## config.mk

```make
export PLATFORM = ihp-sg13g2
export DESIGN_NAME = pc_unit
export DESIGN_NICKNAME = d
export VERILOG_FILES = /design/src/rtl/pc_unit.sv
export SDC_FILE = /design/constraint.sdc
export NUM_CORES = 1
export LEC_CHECK = 0
export ABC_AREA = 1
export BUFFER_PORTS_ARGS = -buffer_cell sg13g2_buf_2
export CELL_PAD_IN_SITES_DETAIL_PLACEMENT = 0
export CELL_PAD_IN_SITES_GLOBAL_PLACEMENT = 1
export CORE_ASPECT_RATIO = 0.5
export CORE_MARGIN = 20
export CORE_UTILIZATION = 24
export DETAILED_ROUTE_END_ITERATION = 6
export GPL_TIMING_DRIVEN = 0
export PLACE_DENSITY_LB_ADDON = 0.1
export SYNTH_ARGS = -nofsm -noshare
export SYNTH_HDL_FRONTEND = slang
export SYNTH_SLANG_ARGS = --single-unit
```

## constraint.sdc

```tcl
create_clock -name clk -period 6.87 [get_ports clk]
set_clock_uncertainty 0.2 [all_clocks]
set_input_delay 0.687 -clock clk [delete_from_list [all_inputs] [get_ports clk]]
set_output_delay 0.687 -clock clk [all_outputs]
set_load 0.05 [all_outputs]
```

## src/rtl/pc_unit.sv

```systemverilog
`default_nettype none
// ---------------------------------------------------------------------------
// pc_unit: program counter with prioritised next-PC select, RAS and EPC.
// Revision: 1.0
// ---------------------------------------------------------------------------
module pc_unit #(
  parameter int unsigned WIDTH      = 32,
  parameter logic [WIDTH-1:0] RESET_ADDR = '0,
  parameter logic [31:0] TRAP_VEC   = 32'h0000_0080,
  parameter int unsigned INC        = 4,
  parameter int unsigned RAS_DEPTH  = 4
) (
  input  logic             clk,
  input  logic             rst,
  input  logic             stall,
  input  logic             br_taken,
  input  logic [WIDTH-1:0] br_target,
  input  logic             jmp,
  input  logic             call,
  input  logic [WIDTH-1:0] jmp_target,
  input  logic             ret,
  input  logic             trap,
  input  logic             eret,
  output logic [WIDTH-1:0] pc,
  output logic [WIDTH-1:0] pc_plus,
  output logic [WIDTH-1:0] epc,
  output logic             ras_empty,
  output logic             ras_full,
  output logic             ras_err
);

  localparam int unsigned PW = $clog2(RAS_DEPTH);
  localparam logic [WIDTH-1:0] TRAP_ADDR = WIDTH'(TRAP_VEC);
  localparam logic [WIDTH-1:0] STEP      = WIDTH'(INC);
  localparam logic [PW:0]      FULL_CNT  = (PW+1)'(RAS_DEPTH);

  logic [WIDTH-1:0] ras_mem [RAS_DEPTH];
  logic [PW-1:0]    top;
  logic [PW-1:0]    top_inc;
  logic [PW:0]      count;
  logic [WIDTH-1:0] ras_top;

  logic [WIDTH-1:0] pc_next;
  logic [WIDTH-1:0] epc_next;
  logic             err_next;
  logic             push;
  logic             pop;
  logic             swap;

  assign pc_plus   = pc + STEP;
  assign ras_empty = (count == '0);
  assign ras_full  = (count == FULL_CNT);
  assign top_inc   = top + PW'(1);
  assign ras_top   = ras_mem[top];

  always_comb begin
    pc_next  = pc_plus;
    epc_next = epc;
    err_next = 1'b0;
    push     = 1'b0;
    pop      = 1'b0;
    swap     = 1'b0;
    if (trap) begin
      pc_next  = TRAP_ADDR;
      epc_next = pc;
    end else if (stall) begin
      pc_next = pc;
    end else if (eret) begin
      pc_next = epc;
    end else if (ret && ras_empty) begin
      // Underflowing return is promoted to a trap so software can recover.
      pc_next  = TRAP_ADDR;
      epc_next = pc;
      err_next = 1'b1;
    end else if (ret && call) begin
      pc_next = ras_top;
      swap    = 1'b1;
    end else if (ret) begin
      pc_next = ras_top;
      pop     = 1'b1;
    end else if (call) begin
      pc_next = jmp_target;
      push    = 1'b1;
    end else if (jmp) begin
      pc_next = jmp_target;
    end else if (br_taken) begin
      pc_next = br_target;
    end
  end

  always_ff @(posedge clk or posedge rst) begin
    if (rst) begin
      pc      <= RESET_ADDR;
      epc     <= '0;
      ras_err <= 1'b0;
      top     <= '0;
      count   <= '0;
    end else begin
      pc      <= pc_next;
      epc     <= epc_next;
      ras_err <= err_next;
      if (push) begin
        top <= top_inc;
        if (!ras_full) count <= count + 1'b1;
      end else if (pop) begin
        top   <= top - PW'(1);
        count <= count - 1'b1;
      end
    end
  end

  // Entry storage carries no reset; a full push overwrites the oldest slot.
  always_ff @(posedge clk) begin
    if (push)      ras_mem[top_inc] <= pc_plus;
    else if (swap) ras_mem[top]     <= pc_plus;
  end

endmodule
`default_nettype wire

```

==> results.py, run 1 <==
metrics = {
    "placed_design": {
        "dpl.cell_count": 1523,
        "gp_congestion": 0.488,
        "port_buffers": 169,
        "dp_hpwl_um": 54300,
    },
    "route": {
        "wl_metal4_um": 1110,
        "wl_metal3_um": 31100,
        "drt-pass1-iter-count": 4,
        "routedWlPerCell_um": 42.1,
        "drc_errors": 0,
        "antenna_left": 0,
        "vias": 9422,
        "wirelength_um": 66500,
        "vias_per_cell": 5.97,
        "drt_first_iter_violations": 440,
        "wl_metal2_um": 34100,
    },
    "cts": {
        "clk_pin_slew_worst_paths_ns": 0.02,
        "clock-sinks": 198,
        "cts-root-buf": "buf_16",
        "post_cts_resized": 0,
        "cts_tree": "built",
        "postCtsHoldBufs": 0,
        "cts_max_path_buffers": 3,
        "cts_buffers": 49,
        "htree_levels": 5,
        "insertion_delay_ns": 0.30,
        "postCtsSetupBuffers": 0,
    },
    "synth": {
        "synthCells": 1139,
        "synth_compound_area_share_pct": 19.4,
        "yosys_warnings": 1,
        "synth_xor_area_share_pct": 1.37,
        "yosysTopAreaCell": "dfrbpq_1",
        "ys.flop_type": "dfrbpq_1",
        "synth_top_area_share_pct": 54.0,
        "ys_top_cells_by_area": "dfrbpq_1 54%, a21oi_1 10%, nor2_1 5.8%",
        "syn_avg_cell_area_sq_um": 15.8,
        "yosysSeqAreaShare_pct": 54.0,
        "synth_comb_area_leader": "compound AO/OA/AOI/OAI gates",
        "synth_mux_area_share_pct": 3.84,
        "synth_cell_type_count": 25,
        "syn_area_sq_mm": 0.0180,
        "synth-simple-area-share_pct": 15.0,
        "synth.ff_latch_count": 198,
    },
    "timing": {
        "rsz0062_at_grt": "no",
        "finalSetupTns_ns": 0,
        "period_share_pct": 60.8,
        "slew_headroom_pct": 81.3,
        "drv_fanout": 1,
        "fmaxAchievable_mhz": 239,
        "drv_slew": 0,
        "hold_viol_final": 0,
        "setup_viol": 0,
        "period_needed_ns": 4.18,
        "worst_pin_slew_ns": 0.469,
    },
    "critical_path": {
        "critPathMaxFanout": 8,
        "path_class": "flop to primary output",
        "r2r_start": "pc[2]",
        "cp_data_required_time_ns": 5.98,
        "cp_data_arrival_time_ns": 3.29,
        "cp-startpoint": "pc[2]",
        "cp-end-kind": "primary output",
        "start_kind": "flop",
    },
    "finish": {
        "area_delta_synth_final_pct": 29.8,
        "mostFrequentLayoutCells": "202 x a21oi_1, 198 x dfrbpq_1, 169 x buf_1, 169 x buf_2, 143 x nor2_1",
        "drive_gt1_share_pct": 14.3,
        "mostFrequentLayoutCell": "a21oi_1",
        "fillers": 4926,
        "nets": 1647,
        "instances_no_fill": 1578,
        "n_antenna_cell": 0,
    },
    "worst_hold_path": {
        "hp-class": "flop to flop",
        "hp-start": "count[2]",
    },
    "pwr": {
        "p_leak_nw": 3220,
        "max-vdd-ir-drop_v": 0.00408,
        "power_density_mw_per_mm2": 206,
    },
    "die": {
        "die_w_um": 427,
        "nWellTaps": 0,
        "initial_core_util_pct": 24.6,
        "rows": 50,
        "chipHeight_um": 234,
        "die_area_sq_mm": 0.0997,
        "ioPinCount": 172,
        "core_sq_mm": 0.0730,
    },
    "global_routing": {
        "grt_pass1_wl_um": 92200,
        "globalRouteOverflowTotal": 0,
        "grt_max_degree": 17,
        "antenna_found_initial": 0,
        "grt_pass1_vias": 10000,
        "grt.total_usage_pct": 8.63,
    },
    "run_status": {
        "status": "finished, violations left",
        "violations": "max-fanout violations",
    },
    "job": {
        "maxCapViolCount": 0,
    },
}
## flip-flops by register name, summed over array words and instances, names as in the netlist
signal and count:
ras_mem 128, epc 32, pc 32, count 3, top 2, ras_err 1
## per-stage QoR
step / hold WS (ns) / setup WS [ns] / area (sq um) / power, W / utilization, %
final: 0.0875 / 2.69 / 23300 / 0.00482 / 31.9
after global placement: 0.0766 / 2.94 / 20400 / 0.00331 / 28.0
after floorplan: 0.0657 / 3.81 / 18900 / 0.00289 / -
after CTS: 0.0882 / 2.56 / 23300 / 0.00484 / 31.9
after global routing: 0.0984 / 2.25 / 23300 / 0.00502 / 31.9
after detailed placement: 0.0811 / 2.91 / 21100 / 0.00336 / 28.8
## layer usage
metal	track usage [%]	part of all wire (%)
Metal2	20.1	51
Metal3	14.8	47
Metal4	0.135	1.7
Metal5	0	0.12
## worst paths after layout
path                            depth (start not counted)  slack (ns)          end
worst max-delay path                                   13        2.69  pc_plus[28]
worst min-delay path                                    1        0.09     count[2]
worst max register to register                         14        3.46       pc[28]
worst min register to register                          1        0.09     count[2]
max in group asynchronous                               6        5.08       epc[2]
min in group asynchronous                               4        0.82       pc[13]
## area by class of cell
cell class	count	area, sq um	share of cell area (%)
plain buffers	82	611	2.62
clock buffers	49	2220	9.53
clock inverters	6	32.7	0.140
inverters	97	528	2.26
multi-input cells	761	7130	30.6
flip-flops and latches	198	9700	41.6
tie cells	128	929	3.98
repair buffers	257	2170	9.31
## power by group
| group | switching, W | internal [W] |
|---|---|---|
| logic | 0.000745 | 0.000325 |
| registers | 0.000150 | 0.00212 |
| clock network | 0.000435 | 0.00104 |
## cells in the mapped netlist, types with 7 or more instances
library cell / count
nand2_1: 113
and2_1: 7
nand4_1: 10
dfrbpq_1: 198
nand3_1: 40
a221oi_1: 14
inv_1: 97
mux2_1: 38
o21ai_1: 94
nor2_1: 143
a21oi_1: 202
buf_1: 81
xnor2_1: 13
a22oi_1: 50
## logic make-up after synthesis
family,count (synthesis)
compound gates,365
simple gates,341
flops,198
buf+inv,179
mux,38
xor+xnor,17
other cells,1
## critical path: stages, from the launching register on
cell      delay (ns)
dfrbpq_1        0.20
buf_8           0.11
nand2_2         0.07
nor3_2          0.18
nand4_1         0.33
nor3_2          0.19
nand4_1         0.30
nor3_1          0.14
nand4_1         0.28
nor3_1          0.38
nand3_1         0.19
xnor2_1         0.38
inv_1           0.09
buf_2           0.16
(Power assumes the default switching activity.)
==> run 2, diff against run 1 <==
==> constraint.sdc (replaced) <==
create_clock -name clk -period 4.3 [get_ports clk]
set_clock_uncertainty 0.2 [all_clocks]
set_input_delay 0.43 -clock clk [delete_from_list [all_inputs] [get_ports clk]]
set_output_delay 0.43 -clock clk [all_outputs]
set_load 0.05 [all_outputs]
==> run 2 against run 1 <==
  * The flow still finishes with violations (max-fanout violations)
  * Setup slack got worse by 2.2 ns
  * Die area did not move
  * Sequential share of layout area barely moved
  * Global-route usage did not move
  * Combinational power rose by 60%
  * Count of clock-buffer cells in the layout did not move
  * Non-clock buffer count did not move
  * Final area barely moved
  * Flip-flop and latch count did not move
  * Register-to-register slack got worse by 2.5 ns
  * First-iteration DRC count did not move
  * Critical endpoint unchanged
==> results.py, run 2 (synthesized netlist as in run 1, its figures left out) <==
metrics = {
    "die": {
        "chipHeight_um": 234,
        "ioPinCount": 172,
        "die_area_sq_mm": 0.0997,
        "die_w_um": 427,
        "core_sq_mm": 0.0730,
        "nWellTaps": 0,
        "rows": 50,
        "initial_core_util_pct": 24.6,
    },
    "finish": {
        "drive_gt1_share_pct": 14.4,
        "largest-register": "ras_mem",
        "final_util_pct": 31.9,
        "mostFrequentLayoutCells": "202 x a21oi_1, 198 x dfrbpq_1, 169 x buf_1, 169 x buf_2, 143 x nor2_1",
        "area_delta_synth_final_pct": 29.8,
        "nets": 1647,
        "mostFrequentLayoutCell": "a21oi_1",
        "top_regs": "ras_mem: 128 flops, epc: 32 flops, pc: 32 flops",
        "n_antenna_cell": 0,
        "largest_reg_flops": 128,
    },
    "global_routing": {
        "globalRouteOverflowTotal": 0,
        "grt.total_usage_pct": 8.63,
        "grt_max_degree": 17,
        "grt_pass1_vias": 10000,
        "antenna_found_initial": 0,
        "grt_pass1_wl_um": 92200,
    },
    "run_status": {
        "status": "finished, violations left",
        "violations": "max-fanout violations",
    },
    "job": {
        "maxCapViolCount": 0,
    },
    "timing": {
        "drv_slew": 0,
        "period_share_pct": 87.6,
        "worst_pin_slew_ns": 0.469,
        "setup_viol": 0,
        "fmaxAchievable_mhz": 266,
        "drv_fanout": 1,
        "slew_headroom_pct": 81.3,
        "period_needed_ns": 3.77,
        "finalSetupTns_ns": 0,
        "rsz0062_at_grt": "no",
        "hold_viol_final": 0,
    },
    "pwr": {
        "p_switching_w": 0.00213,
        "p_leak_nw": 3220,
        "swShare_pct": 27.6,
        "power.internal_w": 0.00556,
        "comb_power_share_pct": 22.2,
        "clkPwrFrac_pct": 30.6,
        "max-vdd-ir-drop_v": 0.00652,
        "pwr-share-seq_pct": 47.2,
        "power_density_mw_per_mm2": 330,
    },
    "cts": {
        "clk_pin_slew_worst_paths_ns": 0.02,
        "cts_buffers": 49,
        "cts_tree": "built",
        "htree_levels": 5,
        "cts-root-buf": "buf_16",
        "insertion_delay_ns": 0.30,
        "postCtsSetupBuffers": 0,
        "clock-sinks": 198,
        "cts_max_path_buffers": 3,
        "postCtsHoldBufs": 0,
    },
    "route": {
        "wirelength_um": 66500,
        "vias": 9420,
        "routedWlPerCell_um": 42.1,
        "vias_per_cell": 5.97,
        "antenna_left": 0,
        "drt-pass1-iter-count": 4,
        "drc_errors": 0,
        "drt_first_iter_violations": 440,
    },
    "critical_path": {
        "cp-startpoint": "pc[2]",
        "r2r_start": "pc[2]",
        "reg2reg_to": "pc[27]",
        "cp_data_arrival_time_ns": 3.14,
        "rrSetupSlack_ns": 0.98,
        "critPathMaxFanout": 8,
        "critPathCapture": "pc_plus[28]",
        "start_kind": "flop",
        "path_class": "flop to primary output",
        "cp-end-kind": "primary output",
        "cp_data_required_time_ns": 3.67,
        "worstRegToRegCells": 16,
    },
    "placed_design": {
        "gp_congestion": 0.488,
        "dp_hpwl_um": 54300,
        "port_buffers": 169,
    },
    "worst_hold_path": {
        "hp-class": "flop to flop",
        "whs_path_depth": 1,
    },
}
## run 2: changes by cell type in the layout (fill, tap and decap cells not counted)
| cell | before | now |
|---|---|---|
| nor3_1 | 6 | 5 |
| nor3_2 | 3 | 4 |
## run 2: layout make-up
type | count | area [sq um]
Buffer | 82 | 611
Clock buffer | 49 | 2220
Clock inverter | 6 | 32.7
Fill cell | 4927 | 49700
Inverter | 97 | 528
Multi-Input combinational cell | 761 | 7130
Sequential cell | 198 | 9700
Tie cell | 128 | 929
Timing Repair Buffer | 257 | 2170
## run 2: how the worst min path moves through the flow
stage | startpoint | endpoint | slack [ns]
2_1_floorplan | ras_mem[1][1] | ras_mem[1][1] | 0.07
3_3_place_gp | count[0] | count[0] | 0.08
3_5_place_dp | ras_mem[1][1] | ras_mem[1][1] | 0.08
4_1_cts | ras_mem[0][8] | ras_mem[0][8] | 0.09
5_1_grt | ras_mem[0][8] | ras_mem[0][8] | 0.1
6_report | count[2] | count[2] | 0.09
## run 2: repair_timing
item / CTS / global route
setup endpoints to repair: 0 / 2
endpoints found under the hold margin: 0 / 0
gates resized for setup: 0 / 1
## run 2: critical path, stage by stage, from the launching register on
cell and delay, ns:
dfrbpq_1 0.20, buf_8 0.11, nand2_2 0.07, nor3_2 0.18, nand4_1 0.33, nor3_2 0.19, nand4_1 0.30, nor3_1 0.14
nand4_1 0.30, nor3_2 0.24, nand3_1 0.16, xnor2_1 0.37, inv_1 0.09, buf_2 0.16
## run 2: per-layer routing
metal   part of all wire (%)  up-vias  global-route usage, %  routed length, um
Metal1                     -     4802                      -                  -
Metal4                   1.8        6                  0.135               1170
Metal2                    51     4456                   20.1              34100
Metal5                  0.12        -                      0                 80
Metal3                    47      156                   14.8              31100
## run 2: power groups by stage
stage,Sequential [W],Clock (W),Combinational [W]
after floorplan,0.00376,0,0.000860
after global placement,0.00363,0,0.00165
after detailed placement,0.00364,0,0.00173
after CTS,0.00363,0.00237,0.00173
after global routing,0.00368,0.00245,0.00190
final,0.00363,0.00235,0.00171
## run 2: metrics by stage
stage	instances	total power, W	setup slack, ns	hold WS [ns]	instance area [sq um]
3_5_place_dp	1523	0.00537	0.597	0.0811	21100
4_1_cts	1578	0.00773	0.244	0.0882	23300
2_1_floorplan	1266	0.00462	1.46	0.0657	18900
6_report	1578	0.00769	0.535	0.0875	23300
5_1_grt	1578	0.00803	0.0816	0.0984	23300
3_3_place_gp	1435	0.00528	0.626	0.0766	20400
==> run 3, diff against run 2 <==
--- a/config.mk
+++ b/config.mk
@@ -5,7 +5,6 @@
 export SDC_FILE = /design/constraint.sdc
 export NUM_CORES = 1
 export LEC_CHECK = 0
-export ABC_AREA = 1
 export BUFFER_PORTS_ARGS = -buffer_cell sg13g2_buf_2
 export CELL_PAD_IN_SITES_DETAIL_PLACEMENT = 0
 export CELL_PAD_IN_SITES_GLOBAL_PLACEMENT = 1
==> run 3 against run 2 <==
  * The flow still finishes with violations (max-fanout violations)
  * Combinational power decreased by 4%
  * Utilization down 0.78 points
  * Count of clock-buffer cells in the layout stayed put
  * Critical path depth down 3
  * Sequential share of layout area shrank 1.9 points
  * Maximum frequency grew 25%
  * Critical endpoint unchanged
  * Largest power group unchanged
==> results.py, run 3 <==
metrics = {
    "critical_path": {
        "crit_top_cell": "buf_2",
        "path_class": "flop to primary output",
        "cp-end-kind": "primary output",
        "start_kind": "flop",
        "path_cells": "buf_8 > and4_1 > buf_2 > nand4_1 > buf_4 > buf_1 > or4_1 > xnor2_1 > inv_1 > buf_2",
        "critPathMaxFanout": 8,
        "cp_data_required_time_ns": 3.67,
        "cp_data_arrival_time_ns": 2.37,
        "slowest_delay_ns": 0.31,
        "critPathSlowestCell": "xnor2_1",
        "rrSetupSlack_ns": 1.83,
    },
    "synth": {
        "synthCells": 1093,
        "syn_area_sq_mm": 0.0192,
        "ys.flop_type": "dfrbpq_1",
        "synth_top_area_share_pct": 50.6,
        "synth_common_cells": "198 x dfrbpq_1, 146 x o21ai_1, 137 x nand2_1",
        "yosysTopAreaCell": "dfrbpq_1",
        "synth_cell_type_count": 33,
        "yosysSeqAreaShare_pct": 50.6,
        "yosys_warnings": 1,
        "syn_avg_cell_area_sq_um": 17.5,
        "ys_top_cells_by_area": "dfrbpq_1 51%, o21ai_1 6.9%, mux4_1 6.4%",
        "yosysMostFrequentCell": "dfrbpq_1",
        "synth.ff_latch_count": 198,
    },
    "finish": {
        "design_area_sq_mm": 0.0245,
        "mostFrequentLayoutCells": "217 x buf_2, 198 x dfrbpq_1, 146 x o21ai_1",
        "mostFrequentLayoutCell": "buf_2",
        "nets": 1596,
        "top_regs": "ras_mem: 128 flops, epc: 32 flops, pc: 32 flops",
        "seq_area_sq_mm": 0.00970,
        "largest-register": "ras_mem",
        "drive_gt1_share_pct": 17.9,
        "area_delta_synth_final_pct": 27.7,
        "largest_reg_flops": 128,
        "n_antenna_cell": 0,
        "multi_input_area_sq_mm": 0.00825,
        "fillers": 5250,
    },
    "timing": {
        "hold_viol_final": 0,
        "setup_viol": 0,
        "finalSetupTns_ns": 0,
        "worst_pin_slew_ns": 0.650,
        "rsz0062_at_grt": "no",
        "slew_headroom_pct": 74.1,
        "drv_fanout": 1,
        "period_needed_ns": 3.00,
        "fmaxAchievable_mhz": 333,
        "period_share_pct": 69.8,
        "drv_slew": 0,
        "fin_worst_hold_slack_ns": 0.0811,
    },
    "cts": {
        "clock-sinks": 198,
        "cts_buffers": 49,
        "insertion_delay_ns": 0.31,
        "cts_max_path_buffers": 3,
        "cts-root-buf": "buf_16",
        "postCtsSetupBuffers": 0,
        "clk_pin_slew_worst_paths_ns": 0.02,
        "post_cts_resized": 0,
        "htree_levels": 5,
        "postCtsHoldBufs": 0,
        "cts_tree": "built",
    },
    "route": {
        "drc_errors": 0,
        "vias_per_cell": 6.24,
        "routedWlPerCell_um": 44.9,
        "drt_first_iter_violations": 498,
        "wirelength_um": 68500,
        "antenna_left": 0,
        "vias": 9531,
        "drt-pass1-iter-count": 4,
    },
    "placed_design": {
        "dpl-instance-area_sq_mm": 0.0222,
        "gp_congestion": 0.468,
        "port_buffers": 167,
        "dp_hpwl_um": 54600,
    },
    "pwr": {
        "p_leak_nw": 3500,
        "power_density_mw_per_mm2": 301,
        "max-vdd-ir-drop_v": 0.00390,
    },
    "die": {
        "nWellTaps": 0,
        "ioPinCount": 172,
        "die_area_sq_mm": 0.105,
        "rows": 52,
        "core_sq_mm": 0.0785,
        "die_w_um": 440,
        "chipHeight_um": 240,
        "initial_core_util_pct": 24.4,
    },
    "global_routing": {
        "busiest_layer": "Metal2",
        "grt.total_usage_pct": 8.38,
        "grt_pass1_wl_um": 94800,
        "grt_pass1_vias": 10100,
        "globalRouteOverflowTotal": 0,
        "grt_use_metal3_pct": 13.3,
        "antenna_found_initial": 0,
        "use_metal2_pct": 21.0,
        "metal4_usage_pct": 0.0240,
        "grt_max_degree": 17,
    },
    "run_status": {
        "violations": "max-fanout violations",
        "status": "finished, violations left",
    },
    "job": {
        "maxCapViolCount": 0,
    },
    "worst_hold_path": {
        "hp-class": "flop to flop",
    },
}
-- run 3: cell types whose count changed in the layout (fill, tap and decap cells not counted), moves of 33 or more --
cell / previous run / this run
nor2_1: 143 / 61
o21ai_1: 94 / 146
buf_1: 169 / 136
inv_1: 103 / 59
buf_2: 169 / 217
a21oi_1: 202 / 63
-- run 3: worst max-delay path, delay by kind of cell, from the launching register on --
kind,cells,cell delay [ns]
XOR/XNOR,1,0.31
flip-flops,1,0.22
AND/OR/NAND/NOR,3,0.67
buffers and inverters,6,0.89
-- run 3: final cells by class --
| class | instances | area share [%] |
|---|---|---|
| plain buffers | 105 | 3.72 |
| clock buffers | 49 | 9.09 |
| clock inverters | 6 | 0.134 |
| inverters | 53 | 1.18 |
| multi-input cells | 736 | 33.7 |
| flip-flops and latches | 198 | 39.6 |
| tie cells | 128 | 3.80 |
| repair buffers | 252 | 8.71 |
-- run 3: cell families (layout without fill, tap and decap cells) --
kind of cell,count (synthesis),count (layout),share of synthesized area [%]
AND/OR/NAND/NOR,350,350,15.5
AO/OA/AOI/OAI,281,281,14.9
flip-flops,198,198,50.6
buffers and inverters,158,465,6.25
multiplexers,76,76,10.5
XOR/XNOR,29,29,2.20
other,1,128,0.0379
-- run 3: where the power goes --
part           switching (W)  internal, W
Sequential          0.000194      0.00315
Clock               0.000709      0.00166
Combinational       0.000942     0.000704
Total                0.00185      0.00551
-- run 3: path summary, 6_finish.rpt --
path,start,end,cells past startpoint
worst min register to register,ras_mem[0][7],ras_mem[0][7],2
worst max-delay path,pc[5],pc_plus[28],10
min in group asynchronous,rst,epc[26],3
worst max register to register,top[0],pc[15],8
max in group asynchronous,rst,epc[31],4
worst min-delay path,ras_mem[0][7],ras_mem[0][7],2
-- run 3: through the flow --
| step | total power, W | util, % | std cells | setup slack (ns) |
|---|---|---|---|---|
| global route | 0.00764 | 31.2 | 1527 | 1.08 |
| finish | 0.00736 | 31.2 | 1527 | 1.30 |
| CTS | 0.00740 | 31.2 | 1527 | 1.24 |
| global placement | 0.00496 | 27.5 | 1387 | 1.42 |
| floorplan | 0.00441 | - | 1220 | 2.12 |
| detailed placement | 0.00503 | 28.3 | 1472 | 1.55 |
-- run 3: routing by layer --
layer / part of all wire, % / routed length [um]
Metal5: 0.073 / 50
Metal4: 1.6 / 1070
Metal3: 43 / 29600
Metal2: 55 / 37800
